This design was run with a modified .lib file in place of the original IHP SG13G2 PDK's. Gate delays, capacitances and power were changed (see the excerpt below), so these are not the results of the original IHP SG13G2. The PDK's .lef, .gds and wire RC files are unchanged.

File: src/rtl/power_mode_scheduler_pkg.sv
// Power mode scheduler shared definitions.
// Mode and state encodings, request bit indices, counter sizing.
package power_mode_scheduler_pkg;

    typedef enum logic [1:0] {
        ST_IDLE   = 2'd0,
        ST_SETTLE = 2'd1,
        ST_ACTIVE = 2'd2
    } state_t;

    localparam logic [2:0] PWR_OFF   = 3'b000;
    localparam logic [2:0] PWR_TRAIN = 3'b001;
    localparam logic [2:0] PWR_DUEL  = 3'b010;
    localparam logic [2:0] PWR_BULK  = 3'b100;

    localparam int REQ_TRAIN = 0;
    localparam int REQ_DUEL  = 1;
    localparam int REQ_BULK  = 2;

    localparam int DEF_SETTLE_CYCLES = 4;
    localparam int DEF_MIN_HOLD      = 8;

    // Counter width for a down-counter loaded with n-1, never below 1 bit.
    function automatic int cnt_w(input int n);
        return (n > 1) ? $clog2(n) : 1;
    endfunction

endpackage

File: src/rtl/power_mode_scheduler_if.sv
// Request / power-setting bundle of the power mode scheduler.
// master drives req, slave returns the registered power setting.
interface power_mode_scheduler_if;

    logic [2:0] req;
    logic [2:0] pow_sel;
    logic       pow_valid;
    logic       busy;
    logic [7:0] switch_count;

    modport master (
        output req,
        input  pow_sel,
        input  pow_valid,
        input  busy,
        input  switch_count
    );

    modport slave (
        input  req,
        output pow_sel,
        output pow_valid,
        output busy,
        output switch_count
    );

endinterface

File: src/rtl/power_req_prio.sv
// Fixed-priority request encoder: bulkhead > dueling > training.
// Produces a one-hot winner, or PWR_OFF when nothing is requested.
module power_req_prio
    import power_mode_scheduler_pkg::*;
(
    input  logic [2:0] req,
    output logic [2:0] win
);

    // Highest-priority requester wins outright.
    always_comb begin
        win = PWR_OFF;
        if (req[REQ_BULK]) begin
            win = PWR_BULK;
        end else if (req[REQ_DUEL]) begin
            win = PWR_DUEL;
        end else if (req[REQ_TRAIN]) begin
            win = PWR_TRAIN;
        end
    end

endmodule

File: src/rtl/power_mode_scheduler.sv
// Power mode scheduler: break-before-make sequencing of one-hot
// power modes with settle window, minimum hold and bulkhead preemption.
module power_mode_scheduler
    import power_mode_scheduler_pkg::*;
#(
    parameter int SETTLE_CYCLES = DEF_SETTLE_CYCLES,
    parameter int MIN_HOLD      = DEF_MIN_HOLD
) (
    input  logic                  clk,
    input  logic                  rst,
    power_mode_scheduler_if.slave bus
);

    localparam int SW = cnt_w(SETTLE_CYCLES);
    localparam int HW = cnt_w(MIN_HOLD);

    localparam logic [SW-1:0] SET_LOAD  = SW'(SETTLE_CYCLES - 1);
    localparam logic [HW-1:0] HOLD_LOAD = HW'(MIN_HOLD - 1);

    state_t        state, state_n;
    logic [2:0]    target, target_n;
    logic [SW-1:0] settle_cnt, settle_n;
    logic [HW-1:0] hold_cnt, hold_n;
    logic [2:0]    sel_q, sel_n;
    logic          valid_q;
    logic          busy_q;
    logic [7:0]    count_q, count_n;
    logic [2:0]    win;

    power_req_prio u_prio (
        .req (bus.req),
        .win (win)
    );

    // State and output registers; reset clears pow_sel immediately.
    always_ff @(posedge clk or posedge rst) begin
        if (rst) begin
            state      <= ST_IDLE;
            target     <= PWR_OFF;
            settle_cnt <= '0;
            hold_cnt   <= '0;
            sel_q      <= PWR_OFF;
            valid_q    <= 1'b0;
            busy_q     <= 1'b0;
            count_q    <= '0;
        end else begin
            state      <= state_n;
            target     <= target_n;
            settle_cnt <= settle_n;
            hold_cnt   <= hold_n;
            sel_q      <= sel_n;
            valid_q    <= (sel_n != PWR_OFF);
            busy_q     <= (state_n == ST_SETTLE);
            count_q    <= count_n;
        end
    end

    // Next-state logic: arbitration, settle countdown, hold countdown.
    always_comb begin
        state_n  = state;
        target_n = target;
        settle_n = settle_cnt;
        hold_n   = hold_cnt;
        sel_n    = sel_q;
        count_n  = count_q;
        case (state)
            ST_IDLE: begin
                sel_n = PWR_OFF;
                if (win != PWR_OFF) begin
                    state_n  = ST_SETTLE;
                    target_n = win;
                    settle_n = SET_LOAD;
                end
            end
            ST_SETTLE: begin
                sel_n = PWR_OFF;
                if (win == PWR_OFF) begin
                    state_n = ST_IDLE;
                end else begin
                    // A new winner retargets without restarting the window.
                    target_n = win;
                    if (settle_cnt == '0) begin
                        state_n = ST_ACTIVE;
                        sel_n   = win;
                        hold_n  = HOLD_LOAD;
                        count_n = count_q + 8'd1;
                    end else begin
                        settle_n = settle_cnt - SW'(1);
                    end
                end
            end
            ST_ACTIVE: begin
                if (hold_cnt != '0) begin
                    hold_n = hold_cnt - HW'(1);
                end
                if (win != sel_q) begin
                    if (win == PWR_BULK || hold_cnt == '0) begin
                        sel_n = PWR_OFF;
                        if (win != PWR_OFF) begin
                            state_n  = ST_SETTLE;
                            target_n = win;
                            settle_n = SET_LOAD;
                        end else begin
                            state_n = ST_IDLE;
                        end
                    end
                end
            end
            default: begin
                state_n = ST_IDLE;
                sel_n   = PWR_OFF;
            end
        endcase
    end

    assign bus.pow_sel      = sel_q;
    assign bus.pow_valid    = valid_q;
    assign bus.busy         = busy_q;
    assign bus.switch_count = count_q;

endmodule

File: src/flat_wrapper.sv
// flat-port wrapper written by rule: the top's interface ports become plain ports
module power_mode_scheduler_flat import power_mode_scheduler_pkg::*;
#(
    parameter int SETTLE_CYCLES = DEF_SETTLE_CYCLES,
    parameter int MIN_HOLD      = DEF_MIN_HOLD
)
  (clk, rst, bus_req, bus_pow_sel, bus_pow_valid, bus_busy, bus_switch_count);
  power_mode_scheduler_if bus_i ();
  input  logic clk;
  input  logic rst;
  input wire logic [$bits(bus_i.req)-1:0] bus_req;
  output wire logic [$bits(bus_i.pow_sel)-1:0] bus_pow_sel;
  output wire logic [$bits(bus_i.pow_valid)-1:0] bus_pow_valid;
  output wire logic [$bits(bus_i.busy)-1:0] bus_busy;
  output wire logic [$bits(bus_i.switch_count)-1:0] bus_switch_count;
  assign bus_i.req = bus_req;
  assign bus_pow_sel = bus_i.pow_sel;
  assign bus_pow_valid = bus_i.pow_valid;
  assign bus_busy = bus_i.busy;
  assign bus_switch_count = bus_i.switch_count;
  power_mode_scheduler #(.SETTLE_CYCLES(SETTLE_CYCLES), .MIN_HOLD(MIN_HOLD)) u_core (.clk(clk), .rst(rst), .bus(bus_i));
endmodule
File: config.mk
export PLATFORM = ihp-sg13g2
export DESIGN_NAME = power_mode_scheduler_flat
export DESIGN_NICKNAME = d
export VERILOG_FILES = /design/src/rtl/power_mode_scheduler_pkg.sv /design/src/rtl/power_mode_scheduler_if.sv /design/src/rtl/power_req_prio.sv /design/src/rtl/power_mode_scheduler.sv /design/src/flat_wrapper.sv
export SDC_FILE = /design/constraint.sdc
export NUM_CORES = 1
export LEC_CHECK = 0
export BUFFER_PORTS_ARGS = -buffer_cell sg13g2_buf_2
export CAP_MARGIN = 20
export CORE_MARGIN = 20
export CORE_UTILIZATION = 30
export DETAILED_ROUTE_END_ITERATION = 8
export LIB_FILES = /design/modified/sg13g2_stdcell_typ_1p20V_25C.lib
export MAX_ROUTING_LAYER = Metal4
export PLACE_DENSITY = 0.52
export SLEW_MARGIN = 10
export SYNTH_ARGS = -nofsm -noshare
export SYNTH_HDL_FRONTEND = slang
export SYNTH_SLANG_ARGS = --single-unit
File: constraint.sdc
create_clock -name clk -period 1.2 [get_ports clk]
set_input_delay 0.12 -clock clk [delete_from_list [all_inputs] [get_ports clk]]
set_output_delay 0.12 -clock clk [all_outputs]
set_load 0.01 [all_outputs]
File: ihp-sg13g2_excerpts/config.mk
# From ihp-sg13g2/config.mk (excerpt)
# The design's config.mk overrides what is set with ?=.
export DONT_USE_CELLS += \
sg13g2_lgcp_1 \
sg13g2_sighold \
sg13g2_slgcp_1 \
sg13g2_dfrbp_2
export CORE_MARGIN ?= 17.5
export PLACE_DENSITY ?= 0.65
export MIN_ROUTING_LAYER    ?= Metal2
export MAX_ROUTING_LAYER    ?= Metal5
File: ihp-sg13g2_excerpts/tech.lef
# From ihp-sg13g2/lef/sg13g2_tech.lef (excerpt)
LAYER Metal1
  TYPE ROUTING ;
  DIRECTION HORIZONTAL ;
  PITCH 0.42 ;
  WIDTH 0.16 ;
END Metal1
LAYER Metal2
  TYPE ROUTING ;
  DIRECTION VERTICAL ;
  PITCH 0.48 ;
  WIDTH 0.20 ;
END Metal2
LAYER Metal3
  TYPE ROUTING ;
  DIRECTION HORIZONTAL ;
  PITCH 0.42 ;
  WIDTH 0.20 ;
END Metal3
LAYER Metal4
  TYPE ROUTING ;
  DIRECTION VERTICAL ;
  PITCH 0.48 ;
  WIDTH 0.20 ;
END Metal4
LAYER Metal5
  TYPE ROUTING ;
  DIRECTION HORIZONTAL ;
  PITCH 0.42 ;
  WIDTH 0.20 ;
END Metal5
# From ihp-sg13g2/lef/sg13g2_stdcell.lef (excerpt)
SITE CoreSite
  CLASS CORE ;
  SIZE 0.48 BY 3.78 ;
END CoreSite
File: ihp-sg13g2_excerpts/setRC.tcl
# From ihp-sg13g2/setRC.tcl (excerpt)
# kohm/um and pF/um, for estimates until the routed wires are extracted.
set_layer_rc -layer Metal2 -resistance 2.53519E-03 -capacitance 1.69121E-04
set_layer_rc -layer Metal3 -resistance 1.54329E-03 -capacitance 1.82832E-04
set_layer_rc -layer Metal4 -resistance 6.31424E-04 -capacitance 1.66454E-04
set_layer_rc -layer Metal5 -resistance 6.84051E-04 -capacitance 8.57431E-05
set_wire_rc -signal -resistance 2.07259E-03 -capacitance 1.73072E-04
set_wire_rc -clock -resistance 2.48603E-03 -capacitance 1.44812E-04
File: ihp-sg13g2_excerpts/modified/cells.lib
/* modified .lib: these are not the original PDK's values */
/* Excerpt of the modified library that the flow read. It holds, for a selection of cell families,
   the type with the most total area after synthesis (run 1). It also covers part of the worst setup
   path after layout (run 1). Delay tables are given for some arcs of that path, cut to the rows and
   columns near its slews and loads. Of an arc's conditions, only those that set its delay on the
   path are kept. Further tables are examples, with their first few index points only. Everything
   else is left out. */
/* /design/modified/sg13g2_stdcell_typ_1p20V_25C.lib (modified) */
library (sg13g2_stdcell_typ_1p20V_25C) {
  delay_model : table_lookup;
  capacitive_load_unit (1,pf);
  leakage_power_unit : "1pW";
  time_unit : "1ns";
  voltage_unit : "1V";
  input_threshold_pct_fall : 50;
  input_threshold_pct_rise : 50;
  nom_voltage : 1.2;
  output_threshold_pct_fall : 50;
  output_threshold_pct_rise : 50;
  slew_lower_threshold_pct_fall : 20;
  slew_lower_threshold_pct_rise : 20;
  slew_upper_threshold_pct_fall : 80;
  slew_upper_threshold_pct_rise : 80;
  power_lut_template (POWER_7x7ds1) {
    variable_1 : input_transition_time;
    variable_2 : total_output_net_capacitance;
  }
  lu_table_template (TIMING_DELAY_7x7ds1) {
    variable_1 : input_net_transition;
    variable_2 : total_output_net_capacitance;
  }
  power_lut_template (passive_POWER_7x1ds1) {
    variable_1 : input_transition_time;
  }
  cell (sg13g2_a21o_1) {
    area : 12.7008;
    cell_leakage_power : 139.3;
    pin (X) {
      direction : "output";
      function : "((A1*A2)+B1)";
      max_capacitance : 0.3;
      timing () {
        related_pin : "A1";
        timing_sense : positive_unate;
        timing_type : combinational;
        cell_rise (TIMING_DELAY_7x7ds1) {
          index_1 ("0.0186, 0.0966, 0.174");
          index_2 ("0.001, 0.0234, 0.039");
          values ( \
            "0.0767303, 0.143887, 0.185699", \
            "0.110811, 0.178086, 0.219878", \
            "0.134964, 0.203306, 0.24513" \
          );
        }
      }
    }
    pin (A1) {
      direction : "input";
      capacitance : 0.00383179;
    }
    pin (A2) {
      direction : "input";
      capacitance : 0.00395835;
    }
    pin (B1) {
      direction : "input";
      capacitance : 0.0037106;
    }
  }
  cell (sg13g2_and2_1) {
    area : 9.072;
    cell_leakage_power : 156.875;
    pin (X) {
      direction : "output";
      function : "(A*B)";
      max_capacitance : 0.3;
      timing () {
        related_pin : "A";
        timing_sense : positive_unate;
        timing_type : combinational;
        cell_rise (TIMING_DELAY_7x7ds1) {
          index_1 ("0.0186, 0.0966, 0.174");
          index_2 ("0.001, 0.0234");
          values ( \
            "0.0762421, 0.155344", \
            "0.11326, 0.193482", \
            "0.137553, 0.218724" \
          );
        }
      }
    }
    pin (A) {
      direction : "input";
      capacitance : 0.00312735;
    }
    pin (B) {
      direction : "input";
      capacitance : 0.00311943;
    }
  }
  cell (sg13g2_buf_2) {
    area : 9.072;
    pin (X) {
      direction : "output";
      function : "A";
      max_capacitance : 0.6;
      timing () {
        related_pin : "A";
        timing_sense : positive_unate;
        timing_type : combinational;
        cell_rise (TIMING_DELAY_7x7ds1) {
          index_1 ("0.174, 0.3294");
          index_2 ("0.001, 0.0468");
          values ( \
            "0.138925, 0.224706", \
            "0.180295, 0.271066" \
          );
        }
      }
    }
    pin (A) {
      direction : "input";
      capacitance : 0.0024883;
    }
  }
  cell (sg13g2_buf_8) {
    area : 23.5872;
    cell_leakage_power : 394.833;
    pin (X) {
      direction : "output";
      function : "A";
      max_capacitance : 2.4;
    }
    pin (A) {
      direction : "input";
      capacitance : 0.00813749;
    }
  }
  cell (sg13g2_dfrbpq_1) {
    area : 48.9888;
    cell_leakage_power : 290.994;
    pin (Q) {
      direction : "output";
      function : "IQ";
      max_capacitance : 0.3;
    }
    pin (CLK) {
      direction : "input";
      capacitance : 0.00274198;
      internal_power () {
        rise_power (passive_POWER_7x1ds1) {
          index_1 ("0.0186, 0.0966, 0.174");
          values ( \
            "0.0100526, 0.00970106, 0.00972508" \
          );
        }
      }
    }
    pin (D) {
      direction : "input";
      capacitance : 0.00140542;
    }
    pin (RESET_B) {
      direction : "input";
      capacitance : 0.00503579;
    }
    ff (IQ,IQN) {
      clear : "RESET_B'";
      clocked_on : "CLK";
      next_state : "D";
    }
  }
  cell (sg13g2_dfrbpq_2) {
    area : 50.8032;
    pin (Q) {
      direction : "output";
      function : "IQ";
      max_capacitance : 0.6;
      timing () {
        related_pin : "CLK";
        timing_sense : non_unate;
        timing_type : rising_edge;
        cell_fall (TIMING_DELAY_7x7ds1) {
          index_1 ("0.0186, 0.0966");
          index_2 ("0.001, 0.0468, 0.078");
          values ( \
            "0.158456, 0.217711, 0.251017", \
            "0.194154, 0.25334, 0.286682" \
          );
        }
      }
    }
    pin (CLK) {
      direction : "input";
      capacitance : 0.00275127;
    }
    pin (D) {
      direction : "input";
      capacitance : 0.00140905;
    }
    pin (RESET_B) {
      direction : "input";
      capacitance : 0.00507941;
    }
    ff (IQ,IQN) {
      clear : "RESET_B'";
      clocked_on : "CLK";
      next_state : "D";
    }
  }
  cell (sg13g2_inv_1) {
    area : 5.4432;
    cell_leakage_power : 52.2927;
    pin (Y) {
      direction : "output";
      function : "!(A)";
      max_capacitance : 0.3;
      timing () {
        related_pin : "A";
        timing_sense : negative_unate;
        timing_type : combinational;
        cell_rise (TIMING_DELAY_7x7ds1) {
          index_1 ("0.0186, 0.0966, 0.174");
          index_2 ("0.001, 0.0234");
          values ( \
            "0.0230325, 0.0950845", \
            "0.0446134, 0.142664", \
            "0.0553944, 0.180354" \
          );
        }
      }
    }
    pin (A) {
      direction : "input";
      capacitance : 0.00263805;
    }
  }
  cell (sg13g2_nand2_1) {
    area : 7.2576;
    cell_leakage_power : 66.6214;
    pin (Y) {
      direction : "output";
      function : "!(A*B)";
      max_capacitance : 0.3;
      internal_power () {
        related_pin : "B";
        rise_power (POWER_7x7ds1) {
          index_1 ("0.0186, 0.0966, 0.174");
          index_2 ("0.001, 0.0234");
          values ( \
            "0.00214833, 0.00231082", \
            "0.00198032, 0.00216089", \
            "0.00210844, 0.00209298" \
          );
        }
      }
    }
    pin (A) {
      direction : "input";
      capacitance : 0.00360741;
    }
    pin (B) {
      direction : "input";
      capacitance : 0.00372265;
    }
  }
  cell (sg13g2_nand2b_2) {
    area : 14.5152;
    pin (Y) {
      direction : "output";
      function : "!(!A_N*B)";
      max_capacitance : 0.6;
      timing () {
        related_pin : "A_N";
        timing_sense : positive_unate;
        timing_type : combinational;
        cell_fall (TIMING_DELAY_7x7ds1) {
          index_1 ("0.0186, 0.0966");
          index_2 ("0.001, 0.0468, 0.078");
          values ( \
            "0.105267, 0.235291, 0.318717", \
            "0.152984, 0.283289, 0.366822" \
          );
        }
      }
    }
    pin (A_N) {
      direction : "input";
      capacitance : 0.0027496;
    }
    pin (B) {
      direction : "input";
      capacitance : 0.00701958;
    }
  }
  cell (sg13g2_nand3_1) {
    area : 9.072;
    pin (Y) {
      direction : "output";
      function : "!(A*B*C)";
      max_capacitance : 0.3;
      timing () {
        related_pin : "B";
        timing_sense : negative_unate;
        timing_type : combinational;
        cell_fall (TIMING_DELAY_7x7ds1) {
          index_1 ("0.0186, 0.0966");
          index_2 ("0.001, 0.0234");
          values ( \
            "0.0666435, 0.235804", \
            "0.0991261, 0.278831" \
          );
        }
      }
    }
    pin (A) {
      direction : "input";
      capacitance : 0.00359971;
    }
    pin (B) {
      direction : "input";
      capacitance : 0.00376186;
    }
    pin (C) {
      direction : "input";
      capacitance : 0.00372396;
    }
  }
  cell (sg13g2_nor3_1) {
    area : 9.072;
    cell_leakage_power : 80.8215;
    pin (Y) {
      direction : "output";
      function : "!(A+B+C)";
      max_capacitance : 0.3;
    }
    pin (A) {
      direction : "input";
      capacitance : 0.0027701;
    }
    pin (B) {
      direction : "input";
      capacitance : 0.00278048;
    }
    pin (C) {
      direction : "input";
      capacitance : 0.00266686;
    }
  }
  cell (sg13g2_nor4_2) {
    area : 21.7728;
    pin (Y) {
      direction : "output";
      function : "!(A+B+C+D)";
      max_capacitance : 0.6;
      timing () {
        related_pin : "C";
        timing_sense : negative_unate;
        timing_type : combinational;
        cell_rise (TIMING_DELAY_7x7ds1) {
          index_1 ("0.0186, 0.0966");
          index_2 ("0.001, 0.0468");
          values ( \
            "0.096979, 0.388496", \
            "0.122075, 0.416187" \
          );
        }
      }
    }
    pin (A) {
      direction : "input";
      capacitance : 0.00529817;
    }
    pin (B) {
      direction : "input";
      capacitance : 0.00525979;
    }
    pin (C) {
      direction : "input";
      capacitance : 0.0052183;
    }
    pin (D) {
      direction : "input";
      capacitance : 0.00509125;
    }
  }
  cell (sg13g2_o21ai_1) {
    area : 9.072;
    cell_leakage_power : 143.103;
    pin (Y) {
      direction : "output";
      function : "!((A1+A2)*B1)";
      max_capacitance : 0.3;
      timing () {
        related_pin : "A1";
        timing_sense : negative_unate;
        timing_type : combinational;
        cell_rise (TIMING_DELAY_7x7ds1) {
          index_1 ("0.0186, 0.0966");
          index_2 ("0.001, 0.0234");
          values ( \
            "0.0842203, 0.28177", \
            "0.120139, 0.3226" \
          );
        }
      }
    }
    pin (A1) {
      direction : "input";
      capacitance : 0.00330412;
    }
    pin (A2) {
      direction : "input";
      capacitance : 0.00327379;
    }
    pin (B1) {
      direction : "input";
      capacitance : 0.00314544;
    }
  }
  cell (sg13g2_or3_1) {
    area : 12.7008;
    cell_leakage_power : 99.9769;
    pin (X) {
      direction : "output";
      function : "(A+B+C)";
      max_capacitance : 0.3;
      timing () {
        related_pin : "A";
        timing_sense : positive_unate;
        timing_type : combinational;
        cell_rise (TIMING_DELAY_7x7ds1) {
          index_1 ("0.0186, 0.0966, 0.174");
          index_2 ("0.001, 0.0234, 0.039");
          values ( \
            "0.075531, 0.15467, 0.205811", \
            "0.123367, 0.202968, 0.254062", \
            "0.15589, 0.236768, 0.287818" \
          );
        }
      }
    }
    pin (A) {
      direction : "input";
      capacitance : 0.0028796;
    }
    pin (B) {
      direction : "input";
      capacitance : 0.00280567;
    }
    pin (C) {
      direction : "input";
      capacitance : 0.00266742;
    }
  }
  cell (sg13g2_xnor2_1) {
    area : 14.5152;
    cell_leakage_power : 142.18;
    pin (Y) {
      direction : "output";
      function : "!(A^B)";
      max_capacitance : 0.3;
      timing () {
        related_pin : "A";
        timing_sense : positive_unate;
        timing_type : combinational;
        when : "B";
        cell_fall (TIMING_DELAY_7x7ds1) {
          index_1 ("0.0186, 0.0966, 0.174");
          index_2 ("0.001, 0.0234");
          values ( \
            "0.0783123, 0.184745", \
            "0.117407, 0.224063", \
            "0.143191, 0.250373" \
          );
        }
      }
      internal_power () {
        related_pin : "B";
        rise_power (POWER_7x7ds1) {
          index_1 ("0.0186, 0.0966, 0.174");
          index_2 ("0.001, 0.0234, 0.039");
          values ( \
            "0.0102615, 0.0102189, 0.00998606", \
            "0.00982654, 0.0100299, 0.00998048", \
            "0.00983373, 0.0100479, 0.00997695" \
          );
        }
      }
    }
    pin (A) {
      direction : "input";
      capacitance : 0.00663371;
    }
    pin (B) {
      direction : "input";
      capacitance : 0.00600421;
    }
  }
}
Results with the modified .lib:
* Use of the excerpt's cells after synthesis (run 1)
** Cells by type
- dfrbpq_1 :: count 19, area of all instances 930.8 um^2
- xnor2_1 :: count 8, area of all instances 116.1 um^2
- nand2_1 :: count 9, area of all instances 65.3 um^2
- o21ai_1 :: count 7, area of all instances 63.5 um^2
- nor3_1 :: count 6, area of all instances 54.4 um^2
- or3_1 :: count 4, area of all instances 50.8 um^2
- a21o_1 :: count 3, area of all instances 38.1 um^2
- and2_1 :: count 3, area of all instances 27.2 um^2
- nand3_1 :: count 3, area of all instances 27.2 um^2
- buf_8 :: count 1, area of all instances 23.6 um^2
- inv_1 :: count 4, area of all instances 21.8 um^2
- nor4_2 :: count 1, area of all instances 21.8 um^2
- nand2b_2 :: count 1, area of all instances 14.5 um^2
- other types (12) :: count 33, area of all instances 333.7 um^2
- all cells :: count 102, area of all instances 1788.9 um^2

* Cell delays on the worst setup path of the routed design (run 1)
With extracted wires. A load is pins plus wire; the timer also models wire resistance, so a delay can differ from the table's value at that load.
** Launch
- Path kind :: reg2reg
- Launch clock arrival :: 0.2236 ns
** Arc by arc
- dfrbpq_2 :: timing arc CLK to Q, edge in and out rise to fall, input wire delay 0.0000 ns, input transition 0.0484 ns, load capacitance 0.0134 pF, arc delay 0.1882 ns
- nand2b_2 :: timing arc A_N to Y, edge in and out fall to fall, input wire delay 0.0001 ns, input transition 0.0321 ns, load capacitance 0.0126 pF, arc delay 0.1464 ns
- nor4_2 :: timing arc C to Y, edge in and out fall to rise, input wire delay 0.0001 ns, input transition 0.0666 ns, load capacitance 0.0213 pF, arc delay 0.2422 ns
- buf_2 :: timing arc A to X, edge in and out rise to rise, input wire delay 0.0001 ns, input transition 0.2446 ns, load capacitance 0.0094 pF, arc delay 0.1739 ns
- nand3_1 :: timing arc B to Y, edge in and out rise to fall, input wire delay 0.0000 ns, input transition 0.0470 ns, load capacitance 0.0074 pF, arc delay 0.1281 ns
- xnor2_1 :: timing arc A to Y, edge in and out fall to fall, input wire delay 0.0001 ns, input transition 0.1144 ns, load capacitance 0.0019 pF, arc delay 0.1276 ns
** At the end point
- Data arrival time :: 1.2304 ns
- Data required time :: 1.3150 ns
- Path slack :: 0.0846 ns

Results with the modified .lib:
==> results of run 1 <==
synth_stat cells:
| master | n | area, um2 |
|---|---|---|
| dfrbpq_1 | 19 | 931 |
| nand2_1 | 9 | 65.3 |
| xnor2_1 | 8 | 116 |
| o21ai_1 | 7 | 63.5 |
| nor2_1 | 6 | 43.5 |
| nor3_1 | 6 | 54.4 |
| nand2b_1 | 5 | 45.4 |
| nor2b_1 | 5 | 45.4 |
| a21oi_1 | 4 | 36.3 |
| inv_1 | 4 | 21.8 |
| or3_1 | 4 | 50.8 |
| a21o_1 | 3 | 38.1 |
| a22oi_1 | 3 | 32.5 |
| and2_1 | 3 | 27.2 |
| nand3_1 | 3 | 27.2 |
| a221oi_1 | 2 | 29.0 |
| nand4_1 | 2 | 21.8 |
| xor2_1 | 2 | 29.0 |
| and3_1 | 1 | 12.7 |
| buf_4 | 1 | 14.5 |
| buf_8 | 1 | 23.6 |
| nand2b_2 | 1 | 14.5 |
| nand3b_1 | 1 | 12.7 |
| nor4_1 | 1 | 10.9 |
| nor4_2 | 1 | 21.8 |
final cells by class:
| cell class | instances | area, um2 | share of cell area, % |
|---|---|---|---|
| clock buffers | 5 | 72.6 | 3.47 |
| clock inverters | 1 | 5.44 | 0.260 |
| inverters | 4 | 21.8 | 1.04 |
| multi-input cells | 77 | 802 | 38.3 |
| flip-flops and latches | 19 | 933 | 44.5 |
| repair buffers | 30 | 259 | 12.4 |
registers in the layout, summed over array words and instances, names as in the netlist:
| signal | flops |
|---|---|
| u_core.bus.busy | 1 |
| u_core.bus.pow_sel | 3 |
| u_core.bus.pow_valid | 1 |
| u_core.bus.switch_count | 8 |
| u_core.hold_cnt | 3 |
| u_core.settle_cnt | 2 |
| u_core.state | 1 |
worst max-delay path, cell delays in order, from the launching register on:
cell      delay, ns
dfrbpq_2       0.19
nand2b_2       0.15
nor4_2         0.24
buf_2          0.17
nand3_1        0.13
xnor2_1        0.13
worst max path at each step:
stage / start / to / slack, ns / cells past startpoint
after global routing: u_core.settle_cnt[0] / u_core.bus.switch_count[3] / -0.005 / 5
after floorplan: u_core.bus.busy / u_core.bus.switch_count[5] / 0.1 / 5
after global placement: u_core.settle_cnt[0] / u_core.bus.switch_count[3] / 0.05 / 5
final: u_core.settle_cnt[0] / u_core.bus.switch_count[4] / 0.08 / 5
after CTS: u_core.settle_cnt[0] / u_core.bus.switch_count[2] / 0.02 / 5
after detailed placement: u_core.settle_cnt[0] / u_core.bus.switch_count[2] / -0.002 / 5
power breakdown:
part / internal, mW / switching, mW
registers: 0.998 / 0.128
clock network: 0.215 / 0.138
logic: 0.320 / 0.272
total: 1.53 / 0.538
cells by family (layout without fill, tap and decap cells):
group           after synthesis  after routing  synth area share [%]
compound gates               19             19                  11.2
simple gates                 48             48                  25.4
xor+xnor                     10             10                  8.11
flops                        19             19                  52.0
buf+inv                       6             40                  3.35
stage by stage:
step / TNS (ns) / total power [mW] / instance area [um2] / setup slack (ns)
final: 0 / 2.07 / 2090 / 0.0846
after global routing: -0.0111 / 2.19 / 2090 / -0.00482
after CTS: 0 / 2.05 / 2050 / 0.0216
after detailed placement: -0.00351 / 1.68 / 1960 / -0.00248
after global placement: 0 / 1.67 / 1960 / 0.0524
after floorplan: 0 / 1.49 / 1790 / 0.0986
timing repair:
item	CTS	global route
cloned	0	0
setup endpoints to repair	3	12
setup buffers	2	4
gates resized for setup	0	4
pin swaps	1	3
routing by layer:
| layer | track usage, % | routed length (um) | share of wire, % |
|---|---|---|---|
| Metal2 | 8.32 | 1730 | 57 |
| Metal3 | 5.15 | 1260 | 42 |
| Metal4 | 0 | 30 | 0.99 |
| Metal5 | - | 0 | 0 |
==> impl_metrics.json, run 1 <==
{
  "max_slew.worst_pin.slew_ns": 0.281,
  "die-area_um2": 13700,
  "reg2reg_from": "u_core.settle_cnt[0]",
  "root_buffer": "buf_4",
  "seq_area_frac_synth_pct": 52.0,
  "nNetsFinal": 142,
  "drive_gt1_share_pct": 23.5,
  "peakVddDrop_uv": 3730,
  "final_cell_mix": "buf_2 (23), dfrbpq_1 (18), xnor2_1 (8), nand2_1 (8)",
  "layout_min_cycle_time_ns": 1.12,
  "vias": 802,
  "grt_max_degree": 9,
  "antenna_left": 0,
  "taps": 0,
  "drt_wl_total_mm": 3.02,
  "grt_pass1_vias": 831,
  "p_per_area_nw_per_um2": 989,
  "num_io_pins": 18,
  "syn_nets": 107,
  "clkSinkCount": 19,
  "required_ns": 1.31,
  "grt_first_pass_wirelength_mm": 4.93,
  "hold_buffers": 0,
  "syn-cell-area_um2": 1790,
  "grt_antenna_before_repair": 0,
  "finalSetupViolCount": 0,
  "cellLeakagePower_nw": 130,
  "clk_latency_ns": 0.22,
  "diodes": 0,
  "dp_cells": 124,
  "yosys_warnings": 1,
  "r2r_setup_slack_ns": 0.08,
  "coreArea_um2": 5520,
  "clk_pin_slew_ns": 0.05,
  "relSlewSlack_pct": 88.8,
  "firstDrtPassIters": 4,
  "cp-start-kind": "flip-flop",
  "synth-seq-cells": 19,
  "die_w_um": 117,
  "cp-end-kind": "flip-flop",
  "whs_ns": 0.144,
  "cts_buffer_depth": 2,
  "r2r_end": "u_core.bus.switch_count[4]",
  "gr-total-overflow": 0,
  "n_fill_cell": 368,
  "slew_violations": 0,
  "holdPathStages": 3,
  "drc_errors": 0,
  "critPathArrivalTime_ns": 1.23,
  "rr_worst_depth": 5,
  "drv_fanout": 0,
  "syn_avg_cell_area_um2": 17.5,
  "dr.first_iter.drc_count": 77,
  "fin_crit_sh_pct": 93.0,
  "port_buffers": 17,
  "dieHeight_um": 117,
  "min_path_type": "primary input to flip-flop",
  "cts_buffers": 5,
  "vias_per_cell": 5.90,
  "place.gp.congestion": 0.560,
  "fin_worst_skew_ns": 0.00430,
  "status": "completed",
  "initial_core_util_pct": 32.4,
  "cts_max_level": 2,
  "routedWlPerCell_um": 22.2,
  "max_cap_viol_count": 0,
  "row_count": 19,
  "grtUsageTotal_pct": 4.55,
  "dp_hpwl_mm": 2.33,
  "cp_max_fo": 5,
  "fmax_ghz": 0.897,
  "critical_path_class": "flip-flop to flip-flop",
  "layoutNonFillerInstCount": 136,
  "final_common_cell": "buf_2",
  "min_to": "u_core.bus.pow_sel[0]",
  "syn_to_final_growth_pct": 17.0,
  "yosys.cell_types.count": 25,
  "synth_cells": 102,
  "cts_tree": "done",
  "fin_util_pct": 38.0,
  "hold_violations": 0,
  "hp-start": "bus_req[0]"
}
Power figures use the tool's default switching activity.
==> run 2: changes to the inputs <==
--- a/config.mk
+++ b/config.mk
@@ -10,6 +10,7 @@
 export CORE_MARGIN = 20
 export CORE_UTILIZATION = 30
 export DETAILED_ROUTE_END_ITERATION = 8
+export GPL_TIMING_DRIVEN = 0
 export LIB_FILES = /design/modified/sg13g2_stdcell_typ_1p20V_25C.lib
 export MAX_ROUTING_LAYER = Metal4
 export PLACE_DENSITY = 0.52
@@ -17,3 +18,4 @@
 export SYNTH_ARGS = -nofsm -noshare
 export SYNTH_HDL_FRONTEND = slang
 export SYNTH_SLANG_ARGS = --single-unit
+export TNS_END_PERCENT = 50
==> constraint.sdc (replaced) <==
create_clock -name clk -period 1.4 [get_ports clk]
set_input_delay 0.14 -clock clk [delete_from_list [all_inputs] [get_ports clk]]
set_output_delay 0.14 -clock clk [all_outputs]
set_load 0.01 [all_outputs]
Results with the modified .lib:
==> run 2 against run 1 <==
Effect of this change:
- sequential power fell by 14%
- via count fell by 1.0%
- hold slack improved by 0.017 ns
- setup slack improved by 0.043 ns
- critical path type unchanged
- critical endpoint is now u_core.bus.switch_count[5]
==> impl_metrics.json, run 2 (synthesis results as in run 1) <==
{
  "die_w_um": 117,
  "row_count": 19,
  "final_common_cell": "dfrbpq_1",
  "r2r_end": "u_core.bus.switch_count[5]",
  "slowest_delay_ns": 0.25,
  "drt_wl_total_mm": 2.98,
  "dieHeight_um": 117,
  "hold_violations": 0,
  "syn_to_final_growth_pct": 15.5,
  "layout_min_cycle_time_ns": 1.27,
  "gr-total-overflow": 0,
  "rsz0062_at_grt": "no",
  "final_cell_mix": "dfrbpq_1 (19), buf_2 (18), nand2_1 (9), xnor2_1 (8), o21ai_1 (7)",
  "fin_util_pct": 37.5,
  "grt_most_used_layer": "Metal2",
  "largest_reg_flops": 8,
  "die-area_um2": 13700,
  "routedWlPerCell_um": 22.8,
  "r2r_setup_slack_ns": 0.13,
  "whs_ns": 0.161,
  "fin_crit_sh_pct": 90.9,
  "cp-start-kind": "flip-flop",
  "holdPathStages": 3,
  "critical_path_class": "flip-flop to flip-flop",
  "drive_gt1_share_pct": 20.6,
  "use_metal2_pct": 8.08,
  "dr.first_iter.drc_count": 69,
  "clkSinkCount": 19,
  "rr_worst_depth": 6,
  "firstDrtPassIters": 4,
  "critPathArrivalTime_ns": 1.39,
  "relSlewSlack_pct": 85.2,
  "tns_ns": 0,
  "place.gp.congestion": 0.560,
  "min_path_type": "primary input to flip-flop",
  "p_per_area_nw_per_um2": 847,
  "cp-end-kind": "flip-flop",
  "n_fill_cell": 363,
  "required_ns": 1.51,
  "grt_antenna_before_repair": 0,
  "clk_pin_slew_ns": 0.05,
  "status": "completed",
  "cts_tree": "done",
  "grt_first_pass_wirelength_mm": 5.04,
  "diodes": 0,
  "use_metal3_pct": 5.59,
  "antenna_left": 0,
  "max_cap_viol_count": 0,
  "clk_latency_ns": 0.22,
  "num_io_pins": 18,
  "cts_max_level": 2,
  "coreArea_um2": 5520,
  "vias_per_cell": 6.06,
  "grtUsageTotal_pct": 4.66,
  "peakVddDrop_uv": 4850,
  "cellLeakagePower_nw": 132,
  "initial_core_util_pct": 32.4,
  "grt_util_metal4_pct": 0,
  "cts_buffers": 5,
  "drv_fanout": 0,
  "min_to": "u_core.bus.pow_sel[0]",
  "grt_max_degree": 9,
  "critical_path.cell_chain": "nand2b_2, nor4_2, buf_8, buf_2, nand3_1, xnor2_1",
  "nNetsFinal": 137,
  "port_buffers": 17,
  "drc_errors": 0,
  "dp_hpwl_mm": 2.33,
  "critPathSlowestCell": "dfrbpq_1",
  "taps": 0,
  "finalSetupViolCount": 0,
  "root_buffer": "buf_4",
  "critPathBufInv": 2,
  "cp_max_fo": 8,
  "crit_family": "simple AND/OR/NAND/NOR gates",
  "reg2reg_from": "u_core.bus.busy",
  "max_slew.worst_pin.slew_ns": 0.370,
  "grt_pass1_vias": 861,
  "slew_violations": 0,
  "fin_worst_skew_ns": 0.00197,
  "vias": 794,
  "hp-start": "bus_req[0]",
  "fmax_ghz": 0.786,
  "crit_start": "u_core.bus.busy",
  "cts_buffer_depth": 2
}
run 2: cell count changes in the layout (fill, tap and decap cells not counted), sizes merged:
cell	delta
buf	-5
run 2: power breakdown:
group	switching, mW	internal, mW
clock network	0.119	0.184
logic	0.211	0.264
registers	0.119	0.853
total	0.449	1.30
run 2: timing repair:
item	4_1_cts	5_1_grt
hold buffers	0	0
setup buffers	1	0
pin swaps	1	0
resized for setup	0	1
setup endpoints to repair	3	3
run 2: area by class of cell:
type	instances	area (um2)	area share [%]
repair buffers	23	200	9.66
plain buffers	2	38.1	1.84
multi-input cells	77	798	38.6
inverters	4	21.8	1.05
clock buffers	5	72.6	3.51
clock inverters	1	5.44	0.263
flip-flops and latches	19	931	45.0
run 2: routing by layer:
metal	wire length (um)	part of all wire, %	vias to the layer above
Metal4	39	1.3	0
Metal3	1280	43	7
Metal1	-	-	431
Metal5	0	0	-
Metal2	1660	56	356
run 2: worst register-to-register path, stage by stage (launching register included):
cell      delay, ns
dfrbpq_1       0.25
nand2b_2       0.11
nor4_2         0.22
buf_8          0.15
buf_2          0.15
nand3_1        0.15
xnor2_1        0.12
run 2: how the worst max path moves through the flow:
stage | to | slack, ns | cells past startpoint
final | u_core.bus.switch_count[5] | 0.13 | 6
after global routing | u_core.bus.switch_count[5] | 0.02 | 6
after CTS | u_core.bus.switch_count[5] | 0.02 | 6
after detailed placement | u_core.bus.switch_count[5] | -0.06 | 6
after global placement | u_core.bus.switch_count[5] | 0.20 | 5
after floorplan | u_core.bus.switch_count[5] | 0.30 | 5
run 2: through the flow:
step                      total power, mW  area, um2  setup WS [ns]  std cells
after floorplan                      1.28       1790          0.299        102
after global placement               1.44       1940          0.204        119
after detailed placement             1.46       1980        -0.0592        124
after CTS                            1.77       2060         0.0249        131
after global routing                 1.85       2070         0.0176        131
final                                1.75       2070          0.127        131
==> run 3: changes to the inputs <==
--- a/config.mk
+++ b/config.mk
@@ -13,9 +13,11 @@
 export GPL_TIMING_DRIVEN = 0
 export LIB_FILES = /design/modified/sg13g2_stdcell_typ_1p20V_25C.lib
 export MAX_ROUTING_LAYER = Metal4
-export PLACE_DENSITY = 0.52
+export PLACE_DENSITY = 0.53
+export REMOVE_ABC_BUFFERS = 1
 export SLEW_MARGIN = 10
 export SYNTH_ARGS = -nofsm -noshare
 export SYNTH_HDL_FRONTEND = slang
+export SYNTH_HIERARCHICAL = 1
 export SYNTH_SLANG_ARGS = --single-unit
 export TNS_END_PERCENT = 50
Results with the modified .lib:
==> run 3 against run 2 <==
Effect of this change:
- setup slack better by 0.059 ns
- non-clock buffer count down 5
- flip-flop and latch count unchanged
- sequential share of layout area up 2.9 points
- clock power up 1%
- largest cell class unchanged
- highest routed layer unchanged
==> impl_metrics.json, run 3 <==
{
  "yosys_warnings": 5,
  "cts_tree": "done",
  "rsz0062_at_grt": "no",
  "grtUsageTotal_pct": 4.59,
  "cts_buffer_depth": 2,
  "crit_family": "simple AND/OR/NAND/NOR gates",
  "min_path_type": "primary input to flip-flop",
  "nNetsFinal": 123,
  "die_w_um": 115,
  "initial_core_util_pct": 31.6,
  "tns_ns": 0,
  "critPathBufInv": 0,
  "status": "completed",
  "grt_first_pass_wirelength_mm": 4.77,
  "root_buffer": "buf_4",
  "syn_to_final_growth_pct": 14.0,
  "slew_violations": 0,
  "yosys.cell_types.count": 29,
  "drc_errors": 0,
  "required_ns": 1.51,
  "cp-start-kind": "flip-flop",
  "synth-seq-cells": 19,
  "cts_setup_buffers": 0,
  "max_cap_viol_count": 0,
  "clk_pin_slew_ns": 0.05,
  "crit_start": "u_core/state[1]",
  "seq_area_frac_synth_pct": 54.7,
  "n_fill_cell": 352,
  "dr.first_iter.drc_count": 40,
  "clkSinkCount": 19,
  "p_per_area_nw_per_um2": 855,
  "hp-start": "bus_req[1]",
  "max_slew.worst_pin.slew_ns": 0.267,
  "synth.most_common_cell": "dfrbpq_1",
  "cts_resized": 0,
  "post_dp_cell_area_um2": 1860,
  "hold_buffers": 0,
  "diodes": 0,
  "cts_buffers": 5,
  "place.gp.congestion": 0.652,
  "design_area_um2": 1940,
  "largest_reg_flops": 8,
  "critPathSlowestCell": "nor4_2",
  "num_io_pins": 18,
  "row_count": 19,
  "drv_fanout": 0,
  "grt_pass1_vias": 773,
  "vias_per_cell": 6.03,
  "synthTopCellsByCount": "dfrbpq_1 (19), o21ai_1 (9), xnor2_1 (9)",
  "finalSetupViolCount": 0,
  "coreArea_um2": 5380,
  "critical_path.cell_chain": "nand2b_2, nor4_2, nand4_1, xnor2_1",
  "dieHeight_um": 115,
  "cp_max_fo": 7,
  "multi_input_area_um2": 709,
  "critPathArrivalTime_ns": 1.32,
  "synth_cells": 93,
  "cellLeakagePower_nw": 131,
  "routedWlPerCell_um": 25.2,
  "reg2reg_from": "u_core/state[1]",
  "grt_antenna_before_repair": 0,
  "dp_hpwl_mm": 2.22,
  "clk_latency_ns": 0.22,
  "firstDrtPassIters": 4,
  "taps": 0,
  "fin_crit_sh_pct": 86.7,
  "ys_top_cells_by_area": "dfrbpq_1 (55%), xnor2_1 (7.7%), o21ai_1 (4.8%)",
  "register_area_um2": 931,
  "ys.flop_type": "dfrbpq_1",
  "hold_violations": 0,
  "syn-cell-area_um2": 1700,
  "cts_max_level": 2,
  "grt_max_degree": 9,
  "power_mw": 1.66,
  "gr-total-overflow": 0,
  "critical_path_class": "flip-flop to flip-flop",
  "fmax_ghz": 0.824,
  "die-area_um2": 13300,
  "final_cell_mix": "dfrbpq_1 (19), buf_2 (17), xnor2_1 (9), o21ai_1 (9)",
  "synth_largest_area_cell": "dfrbpq_1",
  "layout_min_cycle_time_ns": 1.21,
  "syn_avg_cell_area_um2": 18.3,
  "relSlewSlack_pct": 89.4,
  "peakVddDrop_uv": 3420,
  "dp_cells": 111,
  "layoutNonFillerInstCount": 117,
  "vias": 706,
  "slowest_delay_ns": 0.28,
  "cp-end-kind": "flip-flop",
  "drt_wl_total_mm": 2.95,
  "fin_worst_skew_ns": 0.00488,
  "fin_util_pct": 36.1,
  "final_common_cell": "dfrbpq_1",
  "antenna_left": 0,
  "port_buffers": 17,
  "yosysTopAreaCellShare_pct": 54.7,
  "drive_gt1_share_pct": 25.6
}
run 3: cell families after synthesis:
group | count (synthesis) | synth area share (%)
xor gates and xnor gates | 11 | 9.38
AOI/OAI and AO/OA | 16 | 9.80
DFF | 19 | 54.7
and+or+nand+nor | 37 | 22.5
buffers and inverters | 10 | 3.62
run 3: layer usage:
metal	up-vias	wire (um)	part of all wire [%]	track usage (%)
Metal3	10	1460	49	5.91
Metal5	-	0	0	-
Metal1	385	-	-	-
Metal2	311	1440	49	7.43
Metal4	0	55	1.9	0
run 3: area by class of cell:
class / instances / share of cell area, %
Multi-Input combinational cell: 64 / 36.6
Sequential cell: 19 / 48.0
Timing Repair Buffer: 20 / 9.07
Clock buffer: 5 / 3.74
Inverter: 8 / 2.34
Clock inverter: 1 / 0.281
run 3: final timing paths:
| path | end | slack [ns] | cells after the start |
|---|---|---|---|
| setup / recovery | u_core/bus.switch_count[7] | 0.19 | 4 |
| hold / removal | u_core/bus.pow_sel[0] | 0.18 | 4 |
| setup reg to reg | u_core/bus.switch_count[7] | 0.19 | 4 |
| hold reg to reg | u_core/bus.switch_count[7] | 0.28 | 1 |
| max in group asynchronous | u_core/bus.switch_count[2] | 0.66 | 4 |
| min in group asynchronous | u_core/bus.pow_sel[0] | 0.39 | 3 |
run 3: worst reg2reg max path, stage delays in order, from the launching register on:
cell and delay [ns]:
dfrbpq_1 0.22, nand2b_2 0.21, nor4_2 0.28, nand4_1 0.25, xnor2_1 0.14
run 3: stage by stage:
| step | hold slack (ns) | setup WS (ns) |
|---|---|---|
| global placement | 0.271 | -0.00224 |
| finish | 0.178 | 0.186 |
| global route | 0.186 | 0.0892 |
| CTS | 0.174 | 0.169 |
| floorplan | 0.251 | 0.269 |
| detailed placement | 0.271 | -0.0146 |
run 3: where the power goes:
part | switching, mW | internal, mW
Sequential | 0.119 | 0.852
Clock | 0.122 | 0.184
Combinational | 0.180 | 0.200
Total | 0.422 | 1.24
